==> config.mk <==
export PLATFORM = ihp-sg13g2
export DESIGN_NAME = toll_transaction_ctrl
export DESIGN_NICKNAME = d
export VERILOG_FILES = /design/src/rtl/toll_transaction_ctrl.sv
export SDC_FILE = /design/constraint.sdc
export NUM_CORES = 1
export LEC_CHECK = 0
export BUFFER_PORTS_ARGS = -buffer_cell sg13g2_buf_2
export CORE_UTILIZATION = 34
export DETAILED_ROUTE_END_ITERATION = 10
export HOLD_SLACK_MARGIN = 0.12
export PLACE_DENSITY = 0.52
export SLEW_MARGIN = 20
export SYNTH_ARGS = -nofsm -noshare
export SYNTH_HDL_FRONTEND = slang
export SYNTH_SLANG_ARGS = --single-unit
==> constraint.sdc <==
create_clock -name clk -period 2.8 [get_ports clk]
set_input_delay 0.28 -clock clk [delete_from_list [all_inputs] [get_ports clk]]
set_output_delay 0.28 -clock clk [all_outputs]
set_load 0.05 [all_outputs]
==> src/rtl/toll_transaction_ctrl.sv <==
// Toll / recharge transaction controller: reads a vehicle balance from the
// balance RAM, charges or credits it, writes it back and drives the gate.
module toll_transaction_ctrl #(
    parameter int unsigned DATA_WIDTH = 8,
    parameter int unsigned ADDR_WIDTH = 4,
    parameter int unsigned GATE_HOLD  = 4
) (
    input  logic                  clk,
    input  logic                  rst_n,
    input  logic                  req_valid,
    output logic                  req_ready,
    input  logic [ADDR_WIDTH-1:0] req_id,
    input  logic [DATA_WIDTH-1:0] req_amount,
    input  logic                  req_recharge,
    output logic [ADDR_WIDTH-1:0] mem_addr,
    output logic                  mem_we,
    output logic [DATA_WIDTH-1:0] mem_wdata,
    input  logic [DATA_WIDTH-1:0] mem_rdata,
    output logic                  busy,
    output logic                  done,
    output logic                  approved,
    output logic                  denied,
    output logic                  saturated,
    output logic [DATA_WIDTH-1:0] balance_out,
    output logic                  gate_open
);

    localparam int unsigned CNT_W = 8;

    typedef enum logic [2:0] {
        S_IDLE,
        S_READ,
        S_CHECK,
        S_WRITE,
        S_GATE,
        S_DONE
    } state_t;

    state_t                state;
    state_t                state_next;
    logic [DATA_WIDTH-1:0] amount_q;
    logic                  recharge_q;
    logic [CNT_W-1:0]      gate_cnt;

    logic                  accept_c;
    logic [DATA_WIDTH:0]   sum_c;
    logic                  toll_ok_c;
    logic                  ok_c;
    logic [DATA_WIDTH-1:0] new_bal_c;

    // Balance arithmetic evaluated while mem_rdata is valid in CHECK
    always_comb begin
        accept_c  = req_valid && req_ready;
        sum_c     = {1'b0, mem_rdata} + {1'b0, amount_q};
        toll_ok_c = (mem_rdata >= amount_q);
        ok_c      = recharge_q || toll_ok_c;
        new_bal_c = mem_rdata - amount_q;
        if (recharge_q) begin
            new_bal_c = sum_c[DATA_WIDTH] ? '1 : sum_c[DATA_WIDTH-1:0];
        end
    end

    // Next-state logic
    always_comb begin
        state_next = state;
        case (state)
            S_IDLE:  if (accept_c) state_next = S_READ;
            S_READ:  state_next = S_CHECK;
            S_CHECK: state_next = ok_c ? S_WRITE : S_DONE;
            S_WRITE: state_next = recharge_q ? S_DONE : S_GATE;
            S_GATE:  if (gate_cnt <= CNT_W'(1)) state_next = S_DONE;
            S_DONE:  state_next = S_IDLE;
            default: state_next = S_IDLE;
        endcase
    end

    // State register
    always_ff @(posedge clk or negedge rst_n) begin
        if (!rst_n) state <= S_IDLE;
        else        state <= state_next;
    end

    // Registered outputs, latched request and datapath registers
    always_ff @(posedge clk or negedge rst_n) begin
        if (!rst_n) begin
            req_ready   <= 1'b1;
            busy        <= 1'b0;
            mem_we      <= 1'b0;
            gate_open   <= 1'b0;
            done        <= 1'b0;
            mem_addr    <= '0;
            mem_wdata   <= '0;
            amount_q    <= '0;
            recharge_q  <= 1'b0;
            approved    <= 1'b0;
            denied      <= 1'b0;
            saturated   <= 1'b0;
            balance_out <= '0;
            gate_cnt    <= '0;
        end else begin
            req_ready <= (state_next == S_IDLE);
            busy      <= (state_next != S_IDLE);
            mem_we    <= (state_next == S_WRITE);
            gate_open <= (state_next == S_GATE);
            done      <= (state_next == S_DONE);
            case (state)
                S_IDLE: begin
                    if (accept_c) begin
                        mem_addr   <= req_id;
                        amount_q   <= req_amount;
                        recharge_q <= req_recharge;
                        approved   <= 1'b0;
                        denied     <= 1'b0;
                        saturated  <= 1'b0;
                    end
                end
                S_CHECK: begin
                    approved    <= ok_c;
                    denied      <= !ok_c;
                    saturated   <= recharge_q && sum_c[DATA_WIDTH];
                    balance_out <= ok_c ? new_bal_c : mem_rdata;
                    mem_wdata   <= new_bal_c;
                end
                S_WRITE: gate_cnt <= CNT_W'(GATE_HOLD);
                S_GATE:  gate_cnt <= gate_cnt - CNT_W'(1);
                default: ;
            endcase
        end
    end

endmodule

==> ihp-sg13g2_excerpts/config.mk <==
# From ihp-sg13g2/config.mk (excerpt)
# A value set with ?= is a default, which the design's own settings replace.
export DONT_USE_CELLS += \
sg13g2_lgcp_1 \
sg13g2_sighold \
sg13g2_slgcp_1 \
sg13g2_dfrbp_2
export IO_PLACER_V ?= Metal2
export IO_PLACER_H ?= Metal3
export MIN_ROUTING_LAYER    ?= Metal2
export MAX_ROUTING_LAYER    ?= Metal5
==> ihp-sg13g2_excerpts/tech.lef <==
# From ihp-sg13g2/lef/sg13g2_tech.lef (excerpt)
LAYER Metal2
  TYPE ROUTING ;
  DIRECTION VERTICAL ;
  PITCH 0.48 ;
  WIDTH 0.20 ;
END Metal2
LAYER Metal3
  TYPE ROUTING ;
  DIRECTION HORIZONTAL ;
  PITCH 0.42 ;
  WIDTH 0.20 ;
END Metal3
LAYER Metal4
  TYPE ROUTING ;
  DIRECTION VERTICAL ;
  PITCH 0.48 ;
  WIDTH 0.20 ;
END Metal4
LAYER Metal5
  TYPE ROUTING ;
  DIRECTION HORIZONTAL ;
  PITCH 0.42 ;
  WIDTH 0.20 ;
END Metal5
# From ihp-sg13g2/lef/sg13g2_stdcell.lef (excerpt)
SITE CoreSite
  CLASS CORE ;
  SIZE 0.48 BY 3.78 ;
END CoreSite
==> ihp-sg13g2_excerpts/setRC.tcl <==
# From ihp-sg13g2/setRC.tcl (excerpt)
# kohm/um and pF/um, for estimates until the routed wires are extracted.
set_layer_rc -layer Metal2 -resistance 2.53519E-03 -capacitance 1.69121E-04
set_layer_rc -layer Metal3 -resistance 1.54329E-03 -capacitance 1.82832E-04
set_layer_rc -layer Metal4 -resistance 6.31424E-04 -capacitance 1.66454E-04
set_layer_rc -layer Metal5 -resistance 6.84051E-04 -capacitance 8.57431E-05
set_wire_rc -signal -resistance 2.07259E-03 -capacitance 1.73072E-04
set_wire_rc -clock -resistance 2.48603E-03 -capacitance 1.44812E-04
==> ihp-sg13g2_excerpts/cells.lib <==
/* Excerpt of the cell library that the flow read, with its values unchanged. Cells: for some kinds
   of gate, the type with the most instances after synthesis (run 1). Some cells of the worst setup
   path after synthesis (run 1) are included. Delay tables are given for some arcs of that path, cut
   to the rows and columns near its slews and loads. Of an arc's conditions, only those that set its
   delay on the path are kept. Further tables are examples, with their first few index points only.
   Everything else is left out. */
/* ihp-sg13g2/lib/sg13g2_stdcell_typ_1p20V_25C.lib */
library (sg13g2_stdcell_typ_1p20V_25C) {
  delay_model : table_lookup;
  capacitive_load_unit (1,pf);
  leakage_power_unit : "1pW";
  time_unit : "1ns";
  voltage_unit : "1V";
  input_threshold_pct_fall : 50;
  input_threshold_pct_rise : 50;
  nom_temperature : 25;
  nom_voltage : 1.2;
  output_threshold_pct_fall : 50;
  output_threshold_pct_rise : 50;
  slew_lower_threshold_pct_fall : 20;
  slew_lower_threshold_pct_rise : 20;
  slew_upper_threshold_pct_fall : 80;
  slew_upper_threshold_pct_rise : 80;
  operating_conditions (sg13g2_stdcell_typ_1p20V_25C) {
    process : 1;
    temperature : 25;
    voltage : 1.2;
  }
  power_lut_template (POWER_7x7ds1) {
    variable_1 : input_transition_time;
    variable_2 : total_output_net_capacitance;
  }
  lu_table_template (TIMING_DELAY_7x7ds1) {
    variable_1 : input_net_transition;
    variable_2 : total_output_net_capacitance;
  }
  power_lut_template (passive_POWER_7x1ds1) {
    variable_1 : input_transition_time;
  }
  cell (sg13g2_a22oi_1) {
    area : 10.8486;
    pin (Y) {
      direction : "output";
      function : "!((A1*A2)+(B1*B2))";
      timing () {
        related_pin : "A2";
        timing_sense : negative_unate;
        timing_type : combinational;
        when : "(A1 * B1)";
        cell_fall (TIMING_DELAY_7x7ds1) {
          index_1 ("0.0186, 0.0966");
          index_2 ("0.001, 0.0234, 0.039");
          values ( \
            "0.0483823, 0.143352, 0.207556", \
            "0.0785711, 0.180684, 0.24529" \
          );
        }
      }
    }
    pin (A1) {
      direction : "input";
      capacitance : 0.00310361;
    }
    pin (A2) {
      direction : "input";
      capacitance : 0.00309569;
    }
    pin (B1) {
      direction : "input";
      capacitance : 0.00303787;
    }
    pin (B2) {
      direction : "input";
      capacitance : 0.00301539;
    }
  }
  cell (sg13g2_buf_8) {
    area : 23.5872;
    pin (X) {
      direction : "output";
      function : "A";
      timing () {
        related_pin : "A";
        timing_sense : positive_unate;
        timing_type : combinational;
        cell_fall (TIMING_DELAY_7x7ds1) {
          index_1 ("0.0186, 0.0966");
          index_2 ("0.001, 0.1872, 0.312");
          values ( \
            "0.0630408, 0.128584, 0.164302", \
            "0.100198, 0.166951, 0.202729" \
          );
        }
      }
    }
    pin (A) {
      direction : "input";
      capacitance : 0.00856578;
    }
  }
  cell (sg13g2_dfrbpq_1) {
    area : 48.9888;
    cell_leakage_power : 510.516;
    pin (Q) {
      direction : "output";
      function : "IQ";
    }
    pin (CLK) {
      direction : "input";
      capacitance : 0.00276968;
      internal_power () {
        rise_power (passive_POWER_7x1ds1) {
          index_1 ("0.0186, 0.0966, 0.174");
          values ( \
            "0.0110468, 0.0106605, 0.0106869" \
          );
        }
      }
    }
    pin (D) {
      direction : "input";
      capacitance : 0.00141962;
    }
    pin (RESET_B) {
      direction : "input";
      capacitance : 0.00508666;
    }
    ff (IQ,IQN) {
      clear : "RESET_B'";
      clocked_on : "CLK";
      next_state : "D";
    }
  }
  cell (sg13g2_inv_1) {
    area : 5.4432;
    cell_leakage_power : 63.0032;
    pin (Y) {
      direction : "output";
      function : "!(A)";
    }
    pin (A) {
      direction : "input";
      capacitance : 0.00286745;
    }
  }
  cell (sg13g2_nand2_1) {
    area : 7.2576;
    cell_leakage_power : 81.2456;
    pin (Y) {
      direction : "output";
      function : "!(A*B)";
    }
    pin (A) {
      direction : "input";
      capacitance : 0.00288593;
    }
    pin (B) {
      direction : "input";
      capacitance : 0.00297812;
    }
  }
  cell (sg13g2_nor2_1) {
    area : 7.2576;
    cell_leakage_power : 82.9235;
    pin (Y) {
      direction : "output";
      function : "!(A+B)";
    }
    pin (A) {
      direction : "input";
      capacitance : 0.00304068;
    }
    pin (B) {
      direction : "input";
      capacitance : 0.00291906;
    }
  }
  cell (sg13g2_nor4_1) {
    area : 10.8864;
    pin (Y) {
      direction : "output";
      function : "!(A+B+C+D)";
      timing () {
        related_pin : "A";
        timing_sense : negative_unate;
        timing_type : combinational;
        cell_rise (TIMING_DELAY_7x7ds1) {
          index_1 ("0.0186, 0.0966");
          index_2 ("0.001, 0.0234, 0.039");
          values ( \
            "0.11587, 0.382602, 0.56597", \
            "0.141161, 0.408673, 0.592505" \
          );
        }
      }
    }
    pin (A) {
      direction : "input";
      capacitance : 0.00298675;
    }
    pin (B) {
      direction : "input";
      capacitance : 0.003003;
    }
    pin (C) {
      direction : "input";
      capacitance : 0.00297233;
    }
    pin (D) {
      direction : "input";
      capacitance : 0.00283259;
    }
  }
  cell (sg13g2_o21ai_1) {
    area : 9.072;
    cell_leakage_power : 126.64;
    pin (Y) {
      direction : "output";
      function : "!((A1+A2)*B1)";
      timing () {
        related_pin : "A2";
        timing_sense : negative_unate;
        timing_type : combinational;
        cell_fall (TIMING_DELAY_7x7ds1) {
          index_1 ("0.0186, 0.0966, 0.174");
          index_2 ("0.001, 0.0234");
          values ( \
            "0.0393224, 0.133673", \
            "0.0625656, 0.168741", \
            "0.0752713, 0.197652" \
          );
        }
      }
      internal_power () {
        related_pin : "B1";
        rise_power (POWER_7x7ds1) {
          index_1 ("0.0186, 0.0966");
          index_2 ("0.001, 0.0234");
          values ( \
            "0.00172614, 0.00224959", \
            "0.00156982, 0.00200902" \
          );
        }
      }
    }
    pin (A1) {
      direction : "input";
      capacitance : 0.00337155;
    }
    pin (A2) {
      direction : "input";
      capacitance : 0.0033406;
    }
    pin (B1) {
      direction : "input";
      capacitance : 0.00320963;
    }
  }
}
Yosys cells after proc, flatten, opt, wreduce, memory -nomap -nowiden
Index checks and enable logic that the tools add are counted.

Input port bits: 24. Output and inout port bits: 28. Memories: 0. Word-level logic and storage cells: 52. Flip-flop bits (word level): 48. Bits in latches: 0. Memory bits (read-only): 0. Memory bits (writable): 0.

Reductions and logical operators: 11. Divide/modulo/power cells: 0. $mul: 0. Shift-type cells: 0. Bitwise logic cells: 0. $add $sub $neg: 3. Muxes and demuxes: 13. Order comparisons: 2. Equality and inequality tests: 8.

Operators by type and width (number): 2-to-1 mux 8 bit (3); case mux 8 bit (2 select lines) (1); case mux 3 bit (5 select lines) (1); adder 8 x 8 -> 9 bit (1); equality test 3 x 2 -> 1 bit (second input constant) (3); equality test 3 bit (second input constant) (3); 2-to-1 mux 3 bit (3); greater-or-equal comparator 8 bit (1); less-or-equal comparator 8 x 1 -> 1 bit (second input constant) (1); subtractor 8 x 1 -> 8 bit (second input constant) (1); subtractor 8 bit (1); logical NOT 3 bit (2); case mux 1 bit (2 select lines) (3); AND reduction 2 bit (2); nonzero test 2 bit (2); equality test 3 x 1 -> 1 bit (second input constant) (1); nonzero test 3 bit (1); logical AND 1 bit (2); 2-to-1 mux 1 bit (2); inequality test 2 bit (second input constant) (1); logical NOT 1 bit (1); logical OR 1 bit (1).

Longest topological paths before layout
Gate-level depths: netlist (run 1).

Word-level depth: 5. Gate-level depth with buffers: 11. Depth with buffers taken out: 9.

Least setup slack after synthesis (run 1)
Ideal clock, no wire load.

Kind: in2reg. From: input mem_rdata[0]. To: register balance_out[6]. Setup slack: 1328 ps. Data required time: 2673 ps. Data arrival time: 1345 ps. Path buffers: 1. Library setup time: 127 ps. Stages on the path: 10. Cell sequence: buf_8 nor2b_2 o21ai_1 a21oi_1 a22oi_1 nor4_1 or3_2 nor2_1 xnor2_1 a22oi_1.

Word-level cells in the longest chain between the ends: 4. Elaborated cells between the ends (all ways): 7. Those cells by class: 2 x add/sub; 1 x order compare; 3 x mux; 1 x reduce/logical.

Ends and longest elaborated chain: start, declared (RTL line 18) `input logic [DATA_WIDTH-1:0] mem_rdata,`; adder 8 x 8 -> 9 bit (RTL line 54) `sum_c = {1'b0, mem_rdata} + {1'b0, amount_q};`; 2-to-1 mux 8 bit (RTL line 59) `new_bal_c = sum_c[DATA_WIDTH] ? '1 : sum_c[DATA_WIDTH-1:0];`; 2-to-1 mux 8 bit (RTL line 58) `if (recharge_q) begin`; 2-to-1 mux 8 bit (*) (RTL line 121) `balance_out <= ok_c ? new_bal_c : mem_rdata;`; end signal, assigned (RTL line 121); end, declared (RTL line 24) `output logic [DATA_WIDTH-1:0] balance_out,`.

Every way passes the cells marked *; elsewhere a longest branch is shown, timed or not. A chain may end at the register's enable or synchronous reset.

Worst setup path after layout (run 1)
From: register amount_q[0]. To: register balance_out[1].

Word-level cells in the longest chain between the ends: 4. Elaborated cells between the ends (all ways): 7. Those cells by class: 2 x add/sub; 1 x order compare; 3 x mux; 1 x reduce/logical.

Ends and longest elaborated chain: start, declared (RTL line 41) `logic [DATA_WIDTH-1:0] amount_q;`; start signal, assigned (RTL line 110) `amount_q <= req_amount;`; adder 8 x 8 -> 9 bit (RTL line 54); 2-to-1 mux 8 bit (RTL line 59); 2-to-1 mux 8 bit (RTL line 58); 2-to-1 mux 8 bit (*) (RTL line 121).

Marks and branches as above.

Use of the excerpt's cells after synthesis (run 1)
Cells by type: dfrbpq_1 (number 48, area of all instances 2351.5 sq um); o21ai_1 (number 34, area of all instances 308.4 sq um); nand2_1 (number 23, area of all instances 166.9 sq um); nor2_1 (number 23, area of all instances 166.9 sq um); inv_1 (number 20, area of all instances 108.9 sq um); a22oi_1 (number 17, area of all instances 184.4 sq um); nor4_1 (number 7, area of all instances 76.2 sq um); buf_8 (number 2, area of all instances 47.2 sq um); types not in the excerpt (22) (number 158, area of all instances 1756.3 sq um); all cells (number 332, area of all instances 5166.8 sq um).

Cell delays on the worst setup path before layout (run 1)
Ideal clock, no wire load.

Kind: in2reg. Input arrival: 0.2800 ns.

Arc by arc: buf_8 (timing arc A to X, edges fall to fall, input slew 0.0000 ns, load capacitance 0.0351 pF, cell delay 0.0662 ns, arrival at the output 0.3462 ns); nor2b_2 (timing arc A to Y, edges fall to rise, input slew 0.0281 ns, load capacitance 0.0127 pF, cell delay 0.0684 ns, arrival at the output 0.4145 ns); o21ai_1 (timing arc A2 to Y, edges rise to fall, input slew 0.0709 ns, load capacitance 0.0115 pF, cell delay 0.1030 ns, arrival at the output 0.5175 ns); a21oi_1 (timing arc A1 to Y, edges fall to rise, input slew 0.0898 ns, load capacitance 0.0063 pF, cell delay 0.1030 ns, arrival at the output 0.6205 ns); a22oi_1 (timing arc A2 to Y, edges rise to fall, input slew 0.0839 ns, load capacitance 0.0091 pF, cell delay 0.1100 ns, arrival at the output 0.7305 ns); nor4_1 (timing arc A to Y, edges fall to rise, input slew 0.0865 ns, load capacitance 0.0083 pF, cell delay 0.2249 ns, arrival at the output 0.9554 ns); or3_2 (timing arc A to X, edges rise to rise, input slew 0.2014 ns, load capacitance 0.0152 pF, cell delay 0.1818 ns, arrival at the output 1.1372 ns); nor2_1 (timing arc A to Y, edges rise to fall, input slew 0.0513 ns, load capacitance 0.0051 pF, cell delay 0.0470 ns, arrival at the output 1.1842 ns); xnor2_1 (timing arc B to Y, edges fall to fall, input slew 0.0504 ns, load capacitance 0.0029 pF, cell delay 0.0928 ns, arrival at the output 1.2771 ns); a22oi_1 (timing arc B1 to Y, edges fall to rise, input slew 0.0397 ns, load capacitance 0.0014 pF, cell delay 0.0677 ns, arrival at the output 1.3448 ns).

Data arrival time: 1.3448 ns. Data required time: 2.6727 ns. Setup slack: 1.3279 ns.

==> results of run 1 <==
[final timing paths]
check,end,slack [ns],cells after the start
hold / removal,amount_q[2],0.19,3
max in group asynchronous,mem_wdata[7],1.85,4
hold reg to reg,balance_out[7],0.31,1
setup / recovery,balance_out[1],0.95,10
setup reg to reg,balance_out[1],0.95,10
min in group asynchronous,gate_open,0.23,1
[flip-flops by register name (all words and copies together), names as in the netlist]
name and count:
amount_q 8, balance_out 8, gate_cnt 8, mem_wdata 8, mem_addr 4, state 3
approved 1, busy 1, denied 1, done 1, gate_open 1, mem_we 1
recharge_q 1, req_ready 1, saturated 1
[worst max-delay path, stage by stage, from the launching register on]
cell and delay [ns]:
sg13g2_dfrbpq_1 0.19, sg13g2_buf_1 0.16, sg13g2_nor2b_2 0.18, sg13g2_o21ai_1 0.13, sg13g2_a21oi_1 0.14, sg13g2_a22oi_1 0.15
sg13g2_nor4_1 0.26, sg13g2_nor3_2 0.16, sg13g2_nor2_2 0.18, sg13g2_nand2_1 0.12, sg13g2_nand2_1 0.06
[layer usage]
| metal | track usage [%] | wire (um) | share of wire (%) | up-vias |
|---|---|---|---|---|
| Metal1 | - | - | - | 1346 |
| Metal2 | 12.7 | 4920 | 47 | 1148 |
| Metal3 | 10.8 | 5360 | 52 | 17 |
| Metal4 | 0 | 95 | 0.92 | 0 |
| Metal5 | 0 | 0 | 0 | - |
[cell families after synthesis]
logic type                after synthesis
AOI/OAI and AO/OA                      84
xor gates and xnor gates               20
buffers and inverters                  37
DFF                                    48
muxes                                   9
and+or+nand+nor                       134
[cells in the mapped netlist]
master           instances
sg13g2_a21o_1           13
sg13g2_a21oi_1          13
sg13g2_a221oi_1          7
sg13g2_a22oi_1          17
sg13g2_and2_1            7
sg13g2_and3_1            4
sg13g2_buf_1            13
sg13g2_buf_2             2
sg13g2_buf_8             2
sg13g2_dfrbpq_1         48
sg13g2_inv_1            20
sg13g2_mux2_1            9
sg13g2_nand2_1          23
sg13g2_nand2b_1         13
sg13g2_nand3_1          15
sg13g2_nand3b_1          5
sg13g2_nand4_1           2
sg13g2_nor2_1           23
sg13g2_nor2_2            2
sg13g2_nor2b_1           6
sg13g2_nor2b_2           1
sg13g2_nor3_1           14
sg13g2_nor3_2            1
sg13g2_nor4_1            7
sg13g2_o21ai_1          34
sg13g2_or2_1             6
sg13g2_or3_1             4
sg13g2_or3_2             1
sg13g2_xnor2_1          12
sg13g2_xor2_1            8
[placed cells by master (no fill, tap or decap), types with 2 or more instances in the layout]
master / count
sg13g2_buf_2: 51
sg13g2_dfrbpq_1: 48
sg13g2_o21ai_1: 34
sg13g2_buf_1: 26
sg13g2_nor2_1: 23
sg13g2_nand2_1: 23
sg13g2_inv_1: 20
sg13g2_a22oi_1: 17
sg13g2_nand3_1: 15
sg13g2_nor3_1: 14
sg13g2_nand2b_1: 13
sg13g2_a21oi_1: 13
sg13g2_a21o_1: 13
sg13g2_xnor2_1: 12
sg13g2_mux2_1: 9
sg13g2_buf_4: 9
sg13g2_xor2_1: 8
sg13g2_a221oi_1: 7
sg13g2_nor4_1: 7
sg13g2_and2_1: 7
sg13g2_nor2b_1: 6
sg13g2_or2_1: 6
sg13g2_nand3b_1: 5
sg13g2_and3_1: 4
sg13g2_or3_1: 4
sg13g2_nand4_1: 2
sg13g2_nor2_2: 2
[cell type report]
| cell class | instances | share of cell area [%] |
|---|---|---|
| sequential | 48 | 40.6 |
| timing repair buffer | 77 | 11.3 |
| multi-input combinational | 247 | 44.0 |
| inverter | 20 | 1.88 |
| clock buffer | 9 | 2.26 |
[through the flow]
step           hold slack (ns)  worst slack, ns
6_report                 0.193            0.947
5_1_grt                  0.180            0.717
4_1_cts                  0.179            0.953
3_5_place_dp             0.300            0.837
3_3_place_gp             0.299            0.822
2_1_floorplan            0.293             1.33
[power by group through the flow]
| stage | sequential (mW) | combinational, mW | clock (mW) |
|---|---|---|---|
| 5_1_grt | 1.56 | 1.62 | 0.303 |
| 2_1_floorplan | 1.78 | 0.834 | 0 |
| 6_report | 1.52 | 1.46 | 0.271 |
| 3_3_place_gp | 1.54 | 1.47 | 0 |
| 4_1_cts | 1.53 | 1.48 | 0.282 |
| 3_5_place_dp | 1.54 | 1.48 | 0 |
==> results.rst, run 1 <==
.. list-table::
   :header-rows: 1

   * - Metric
     - Value
   * - Total of cells resized after clock tree synthesis
     - 0
   * - Number of remaining DRC errors
     - 0
   * - Number of buffers added for setup after CTS
     - 0
   * - Max clock buf depth
     - 2
   * - Power share of the clock group
     - 8.3%
   * - Leakage Power
     - 591 nW
   * - Fraction of the yosys area taken by sequential cells
     - 45.5%
   * - Worst-case headroom to the max-slew limit
     - 88.5%
   * - Critical setup path kind
     - register to register
   * - DRT iter0 DRCs
     - 70
   * - Worst min-delay path startpoint
     - req_amount[2]
   * - Wire length per cell
     - 25.9 um
   * - Endpoint arrival time on the critical path
     - 1.97 ns
   * - Transition time of the tightest slew-check pin
     - 0.288 ns
   * - Clock-pin slew of the registers on the worst-case setup and hold paths
     - 0.05 ns
   * - Simple-gate share of the synthesized area
     - 23.5%
   * - Post-layout instance count excluding filler cells
     - 401
   * - Part of the cycle the worst path needs
     - 66.2%
   * - Critical path startpoint category
     - register
   * - Number of CTS-inserted buffers
     - 9
   * - Internal cell power
     - 2.04 mW
   * - Synth-to-Final Area Change
     - 12.0%
   * - Capturing element type of the critical path
     - register
   * - Cell type with the highest aggregate area in the netlist
     - sg13g2_dfrbpq_1
   * - Count of inserted antenna diode cells
     - 0
   * - Highest achievable clock rate
     - 540 MHz
   * - Origin of the worst setup path
     - amount_q[0]
   * - Ranking of synthesized cells by area
     - sg13g2_dfrbpq_1 (46%), sg13g2_o21ai_1 (6.0%), sg13g2_a22oi_1 (3.6%)
   * - Comb pwr share
     - 45.0%
   * - Worst Hold Class
     - input port to register
   * - Max-slew violation count
     - 0
   * - Sequential Power Share
     - 46.7%
   * - Number of primary I/O pins
     - 52
   * - Final antenna-violating net count
     - 0
   * - CTS H-tree lvls
     - 3
   * - Root buffer cell
     - sg13g2_buf_4
   * - Peak supply drop
     - 0.00759 V
   * - Final setup skew
     - 0.0101 ns
   * - Initial cell density of the core
     - 34.8%
   * - Die footprint
     - 0.0251 sq mm
   * - Switching power summed over all nets
     - 1.21 mW
   * - Status
     - finished clean
   * - Synth unique cells
     - 30
   * - Count of hold buffers inserted by post-cts repair
     - 0
   * - Xor and xnor area share after synthesis
     - 5.62%
   * - Core region area
     - 0.0149 sq mm
   * - Final setup TNS
     - 0 ns
   * - Cell Count Post-Placement
     - 392
   * - Share of final-layout standard cells stronger than drive strength 1
     - 16.2%
   * - Warnings, synthesis
     - 1
   * - Number of max-cap violations
     - 0
   * - Largest net degree at the start of global routing
     - 9
   * - Power density over the cells
     - 562 mW/mm^2
   * - Initial antenna violation count
     - 0
   * - Skew-Pair Late Insertion Delay
     - 0.24 ns
   * - CTS tree
     - done
   * - Post-Syn Area per Cell
     - 15.6 sq um
   * - Portion of synthesized cell area occupied by the leading cell type
     - 45.5%
   * - R2R Path Start
     - amount_q[0]
   * - Minimum clock period
     - 1.85 ns
   * - Area of combinational cells with multiple inputs
     - 0.00255 sq mm
   * - Sum of internal, switching and leakage power
     - 3.25 mW
   * - Via Count
     - 2511
   * - Detailed Place HPWL
     - 8.27 mm
   * - Final RePlAce weighted congestion
     - 0.483
   * - Nets in the synthesized netlist
     - 356
   * - Count of buffers inserted at the top-level ports
     - 51
   * - Die height
     - 158 um
   * - Combined area of all synthesized cells
     - 0.00517 sq mm
   * - All-Layer GR Usage
     - 5.84%
   * - TritonCTS sink count
     - 48
   * - Tap cell instance count
     - 0
   * - Area of all sequential standard cells
     - 0.00235 sq mm
   * - Number of max-fanout violations in the final report
     - 0
   * - Util after Layout
     - 39.0%
   * - Fillers
     - 967
   * - Width of the die
     - 158 um
   * - Switching power share of the total
     - 37.3%
   * - Wirelength, routed
     - 10.4 mm
   * - Proportion of synthesized area in mux cells
     - 3.16%
   * - Total Nets Final
     - 427
   * - Gate Count Post-Synth
     - 332
   * - Register bit total from synthesis
     - 48
   * - Placement row count
     - 32
   * - Combinational family with the most area after synthesis
     - simple AND/OR/NAND/NOR gates
   * - Final non-filler cell area
     - 0.00579 sq mm
   * - Critical path data required time
     - 2.92 ns
   * - Hold Fails Final Rpt
     - 0
   * - Number of detailed-routing iterations run before antenna repair
     - 4
   * - Post-synthesis compound-gate area fraction
     - 17.0%
   * - Placement-stage cell area
     - 0.00566 sq mm
   * - Via count of the first global-routing pass
     - 2724
   * - First-pass GRT wire length
     - 16.6 mm
   * - CP Max Fanout
     - 8
   * - RSZ-0062 raised after global routing
     - false
   * - Total congestion overflow after global routing
     - 0
   * - Routed via count divided by cell count
     - 6.26
   * - Final number of setup-violating endpoints
     - 0
(Power assumes the default switching activity.)
==> run 2: changes to the inputs <==
Settings changed: PLACE_DENSITY 0.52 to 0.54.
Clock period 2.8 ns to 1.7 ns, I/O delays scaled along.
==> run 2 against run 1 <==
Compared with the run above:
- non-clock buffer count increased by 31
- count of clock-buffer cells in the layout unchanged
- setup slack got worse by 0.82 ns
- core utilization increased by 2.8 points
- combinational power increased by 75%
- power increased by 70%
- maximum frequency increased by 18%
- via count increased by 5.2%
- largest cell class unchanged
==> results.rst, run 2 (synthesized netlist as in run 1, its figures left out) <==
.. list-table::
   :header-rows: 1

   * - Metric
     - Value
   * - Status
     - finished clean
   * - Leading cell types in the layout, fill and taps excluded
     - sg13g2_buf_2 (57), sg13g2_dfrbpq_1 (47), sg13g2_buf_1 (38), sg13g2_o21ai_1 (34)
   * - Cell Count Post-Placement
     - 403
   * - Worst-case headroom to the max-slew limit
     - 88.9%
   * - Metal4 WL post-DR
     - 108 um
   * - Initial cell density of the core
     - 34.8%
   * - Clock-pin slew of the registers on the worst-case setup and hold paths
     - 0.05 ns
   * - Total Nets Final
     - 458
   * - Number of max-fanout violations in the final report
     - 0
   * - Critical path data required time
     - 1.82 ns
   * - Worst slack after detailed placement
     - 0.0533 ns
   * - Root buffer cell
     - sg13g2_buf_4
   * - Util after Layout
     - 41.7%
   * - CTS H-tree lvls
     - 3
   * - First-pass GRT wire length
     - 17.3 mm
   * - Total congestion overflow after global routing
     - 0
   * - Transition time of the tightest slew-check pin
     - 0.277 ns
   * - Tap cell instance count
     - 0
   * - Wirelength, routed
     - 10.9 mm
   * - CTS tree
     - done
   * - Hold Fails Final Rpt
     - 0
   * - Worst Hold Class
     - input port to asynchronous set/reset pin
   * - Power density over the cells
     - 891 mW/mm^2
   * - Final setup skew
     - 0.0107 ns
   * - Final RePlAce weighted congestion
     - 0.490
   * - Number of detailed-routing iterations run before antenna repair
     - 4
   * - Number of remaining DRC errors
     - 0
   * - Post-layout instance count excluding filler cells
     - 432
   * - Power share of the clock group
     - 8.3%
   * - Final-layout worst hold slack
     - 0.158 ns
   * - Switching power share of the total
     - 37.6%
   * - Minimum setup slack in the final design
     - 0.126 ns
   * - Critical setup path kind
     - register to register
   * - Skew-Pair Late Insertion Delay
     - 0.24 ns
   * - CP Max Fanout
     - 8
   * - Capturing element type of the critical path
     - register
   * - All-Layer GR Usage
     - 6.06%
   * - Sum of internal, switching and leakage power
     - 5.52 mW
   * - Critical path startpoint category
     - register
   * - Synth-to-Final Area Change
     - 20.0%
   * - Top Metal Used
     - Metal4
   * - Endpoint arrival time on the critical path
     - 1.69 ns
   * - Switching power summed over all nets
     - 2.08 mW
   * - Final antenna-violating net count
     - 0
   * - Count of buffers inserted at the top-level ports
     - 51
   * - Metal2 Wirelength
     - 5.45 mm
   * - Wire length per cell
     - 25.1 um
   * - Largest net degree at the start of global routing
     - 9
   * - Part of the cycle the worst path needs
     - 92.6%
   * - Width of the die
     - 158 um
   * - Internal cell power
     - 3.45 mW
   * - Leakage Power
     - 566 nW
   * - Via count of the first global-routing pass
     - 2803
   * - Sequential Power Share
     - 45.6%
   * - Number of max-cap violations
     - 0
   * - Share of final-layout standard cells stronger than drive strength 1
     - 18.3%
   * - Max clock buf depth
     - 2
   * - Die footprint
     - 0.0251 sq mm
   * - Routed via count divided by cell count
     - 6.11
   * - Core region area
     - 0.0149 sq mm
   * - Amount of wire on Metal3 after detailed routing
     - 5.30 mm
   * - Number of primary I/O pins
     - 52
   * - Number of CTS-inserted buffers
     - 9
   * - Commonest non-fill, non-tap cell in the layout
     - sg13g2_buf_2
   * - Die height
     - 158 um
   * - TritonCTS sink count
     - 48
   * - Via Count
     - 2641
   * - Count of inserted antenna diode cells
     - 0
   * - Final non-filler cell area
     - 0.00620 sq mm
   * - Highest achievable clock rate
     - 635 MHz
   * - Peak supply drop
     - 0.0113 V
   * - Max-slew violation count
     - 0
   * - Detailed Place HPWL
     - 8.40 mm
   * - DRT iter0 DRCs
     - 103
   * - Final number of setup-violating endpoints
     - 0
   * - Placement-stage cell area
     - 0.00574 sq mm
   * - Minimum clock period
     - 1.57 ns
   * - Final setup TNS
     - 0 ns
   * - Comb pwr share
     - 46.1%
   * - Initial antenna violation count
     - 0
   * - Placement row count
     - 32
-- run 2: changes by cell type in the layout (fill, tap and decap cells not counted), moves of 2 or more --
cell,previous run,this run
sg13g2_buf_2,51,57
sg13g2_a21oi_1,13,11
sg13g2_nor4_2,0,4
sg13g2_buf_1,26,38
sg13g2_dlygate4sd3_1,0,13
sg13g2_nor4_1,7,3
sg13g2_a21oi_2,0,2
-- run 2: repair_timing --
action,in CTS,in global routing
endpoints found under the hold margin,13,0
resized for setup,0,8
setup endpoints to repair,0,18
hold buffers,13,0
setup buffers,0,7
-- run 2: layer usage --
| layer | up-vias | GRT usage (%) |
|---|---|---|
| Metal5 | - | 0 |
| Metal4 | 0 | 0 |
| Metal3 | 31 | 10.7 |
| Metal2 | 1203 | 13.9 |
| Metal1 | 1407 | - |
-- run 2: worst paths after layout --
| path | end | start | cells after the start | slack, ns |
|---|---|---|---|---|
| max | mem_wdata[6] | amount_q[2] | 11 | 0.13 |
| min | mem_wdata[1] | rst_n | 1 | 0.16 |
| max reg2reg | mem_wdata[6] | amount_q[2] | 11 | 0.13 |
| min reg2reg | balance_out[6] | balance_out[6] | 2 | 0.31 |
| max in group asynchronous | amount_q[0] | rst_n | 3 | 1.08 |
| min in group clk | balance_out[3] | mem_rdata[3] | 3 | 0.16 |
-- run 2: power by group through the flow --
stage / combinational, mW / sequential (mW) / clock, mW
6_report: 2.55 / 2.52 / 0.458
5_1_grt: 2.80 / 2.58 / 0.521
4_1_cts: 2.47 / 2.52 / 0.477
3_5_place_dp: 2.45 / 2.54 / 0
3_3_place_gp: 2.44 / 2.54 / 0
2_1_floorplan: 1.37 / 2.94 / 0
-- run 2: final cells by class --
cell class | count | area [sq um]
repair buffers | 108 | 1010
multi-input cells | 247 | 2600
clock buffers | 9 | 131
flip-flops and latches | 48 | 2350
fillers | 961 | 8660
inverters | 20 | 109
-- run 2: critical path: stages (launching register included) --
cell and delay [ns]:
sg13g2_dfrbpq_1 0.24, sg13g2_inv_1 0.10, sg13g2_a221oi_1 0.10, sg13g2_buf_2 0.11, sg13g2_nor4_1 0.18, sg13g2_nor4_2 0.10, sg13g2_a21o_1 0.12, sg13g2_a221oi_1 0.12
sg13g2_buf_2 0.13, sg13g2_xnor2_1 0.10, sg13g2_nand2_1 0.09, sg13g2_nand3_1 0.06
==> run 3: changes to the inputs <==
Settings changed: GPL_TIMING_DRIVEN set to 0, MAX_ROUTING_LAYER set to Metal4, SETUP_SLACK_MARGIN set to 0.3.
==> run 3 against run 2 <==
Compared with the run above:
- the flow now finishes with violations (setup timing)
- die area did not move
- routed wire length rose by 11%
- critical path depth increased by 3
- first-iteration DRC count is 48% higher
- combinational power is 14% higher
- setup slack worse by 0.18 ns
- final cell count up 5.6%
- clock skew fell by 0.00067 ns
- sequential power about the same
- sequential share of layout area down 2.1 points
- clock power about the same
- register-to-register slack lost 0.18 ns
- critical path type unchanged
- critical endpoint is now balance_out[7]
==> results.rst, run 3 (synthesized netlist as in run 1, its figures left out) <==
.. list-table::
   :header-rows: 1

   * - Metric
     - Value
   * - Placement row count
     - 32
   * - Cell mode on critical path
     - sg13g2_buf_1
   * - Max-slew violation count
     - 0
   * - Die height
     - 158 um
   * - All-Layer GR Usage
     - 9.09%
   * - Share of final-layout standard cells stronger than drive strength 1
     - 21.3%
   * - CTS tree
     - done
   * - Cell Count Post-Placement
     - 404
   * - Metal4 track demand over resource in global routing
     - 0.293%
   * - Max stage delay on crit path
     - 0.19 ns
   * - Final setup skew
     - 0.0101 ns
   * - Core region area
     - 0.0149 sq mm
   * - Initial cell density of the core
     - 34.8%
   * - Util after Layout
     - 44.1%
   * - Number of CTS-inserted buffers
     - 9
   * - Sum of internal, switching and leakage power
     - 5.86 mW
   * - Clock-pin slew of the registers on the worst-case setup and hold paths
     - 0.05 ns
   * - Number of detailed-routing iterations run before antenna repair
     - 4
   * - Status
     - finished with violations
   * - Total congestion overflow after global routing
     - 0
   * - DRT iter0 DRCs
     - 152
   * - Placement-stage cell area
     - 0.00580 sq mm
   * - Part of the cycle the worst path needs
     - 103%
   * - Total Nets Final
     - 482
   * - Capturing element type of the critical path
     - register
   * - Via count of the first global-routing pass
     - 2900
   * - Leakage Power
     - 549 nW
   * - Critical path data required time
     - 1.83 ns
   * - Final non-filler cell area
     - 0.00656 sq mm
   * - Metal3 track utilization from global routing
     - 10.9%
   * - Routed via count divided by cell count
     - 6.02
   * - Tap cell instance count
     - 0
   * - Synth-to-Final Area Change
     - 26.9%
   * - Final number of setup-violating endpoints
     - 14
   * - Cells along the critical path
     - buf_8 > buf_16 > nor2b_2 > o21ai_1 > buf_2 > a21oi_2 > a22oi_1 > buf_1 > nor4_2 > xnor2_1 > buf_1 > nor2_2 > nor3_2 > a21o_1
   * - Skew-Pair Late Insertion Delay
     - 0.24 ns
   * - Post-layout instance count excluding filler cells
     - 456
   * - Most used routing layer in global routing
     - Metal2
   * - Max clock buf depth
     - 2
   * - Root buffer cell
     - sg13g2_buf_4
   * - Final antenna-violating net count
     - 0
   * - Count of inserted antenna diode cells
     - 0
   * - Highest achievable clock rate
     - 571 MHz
   * - Violations in the final reports
     - setup timing
   * - First-pass GRT wire length
     - 18.7 mm
   * - Endpoint arrival time on the critical path
     - 1.88 ns
   * - Metal2 demand-to-capacity share in global routing
     - 15.6%
   * - CTS H-tree lvls
     - 3
   * - Leading cell types in the layout, fill and taps excluded
     - sg13g2_buf_2 (60), sg13g2_buf_1 (51), sg13g2_dfrbpq_1 (48), sg13g2_o21ai_1 (34), sg13g2_nand2_1 (23)
   * - Critical path startpoint category
     - register
   * - Critical setup path kind
     - register to register
   * - Number of max-cap violations
     - 0
   * - Fillers
     - 942
   * - Number of remaining DRC errors
     - 0
   * - Count of buffers inserted at the top-level ports
     - 49
   * - Detailed Place HPWL
     - 9.03 mm
   * - Power density over the cells
     - 894 mW/mm^2
   * - Number of max-fanout violations in the final report
     - 0
   * - Number of primary I/O pins
     - 52
   * - CP Max Fanout
     - 4
   * - Wirelength, routed
     - 12.0 mm
   * - TritonCTS sink count
     - 48
   * - Commonest non-fill, non-tap cell in the layout
     - sg13g2_buf_2
   * - Via Count
     - 2743
   * - Final-layout worst hold slack
     - 0.151 ns
   * - RSZ-0062 raised after global routing
     - true
   * - Initial antenna violation count
     - 0
   * - Final RePlAce weighted congestion
     - 0.607
   * - Minimum clock period
     - 1.75 ns
   * - Transition time of the tightest slew-check pin
     - 0.353 ns
   * - Minimum setup slack in the final design
     - -0.0505 ns
   * - Die footprint
     - 0.0251 sq mm
   * - Library cell contributing the largest single delay on the critical path
     - sg13g2_dfrbpq_1
   * - Worst Hold Class
     - input port to register
   * - Largest net degree at the start of global routing
     - 9
   * - Peak supply drop
     - 0.0167 V
   * - Width of the die
     - 158 um
   * - Worst-case headroom to the max-slew limit
     - 85.9%
   * - Hold Fails Final Rpt
     - 0
   * - Wire length per cell
     - 26.4 um
-- run 3: worst max-delay path: cells and delay by family, from the launching register on --
kind	cells	cell delay, ns
DFF	1	0.19
and+or+nand+nor	4	0.40
buffers and inverters	5	0.47
AOI/OAI and AO/OA	4	0.42
xor gates and xnor gates	1	0.15
-- run 3: final timing paths --
kind / from / to / slack (ns) / depth (start not counted)
max in group asynchronous: rst_n / mem_wdata[1] / 0.69 / 5
setup / recovery: amount_q[0] / balance_out[7] / -0.05 / 14
hold / removal: mem_rdata[3] / balance_out[3] / 0.15 / 3
setup reg to reg: amount_q[0] / balance_out[7] / -0.05 / 14
min in group asynchronous: rst_n / mem_wdata[3] / 0.28 / 2
hold reg to reg: mem_wdata[5] / mem_wdata[5] / 0.31 / 2
-- run 3: metrics by stage --
stage,setup slack (ns),TNS (ns)
2_1_floorplan,0.284,0
3_3_place_gp,0.0203,0
3_5_place_dp,-0.189,-2.64
4_1_cts,-0.00132,-0.00132
5_1_grt,-0.132,-1.53
6_report,-0.0505,-0.382
-- run 3: final cells by class --
type / count / area (sq um) / area share (%)
timing repair buffer: 115 / 1150 / 17.5
clock buffer: 9 / 131 / 1.99
sequential: 48 / 2350 / 35.9
inverter: 20 / 111 / 1.69
buffer: 17 / 167 / 2.54
multi-input combinational: 247 / 2650 / 40.4
-- run 3: routing by layer --
metal / wire length, um / vias to the layer above
Metal1: - / 1456
Metal2: 6120 / 1240
Metal3: 5610 / 47
Metal4: 305 / 0
Metal5: 0 / -
-- run 3: report_power, final --
group          switching [mW]  internal (mW)
registers               0.241           2.26
clock network           0.260          0.195
logic                    1.71           1.20
total                    2.21           3.65
-- run 3: what timing repair did --
| action | CTS | global route |
|---|---|---|
| pin swaps | 45 | 19 |
| hold buffers | 15 | 0 |
| setup buffers | 18 | 10 |
| resized for setup | 25 | 3 |
| hold endpoints to repair | 15 | 0 |
| endpoints found under the setup margin | 23 | 23 |
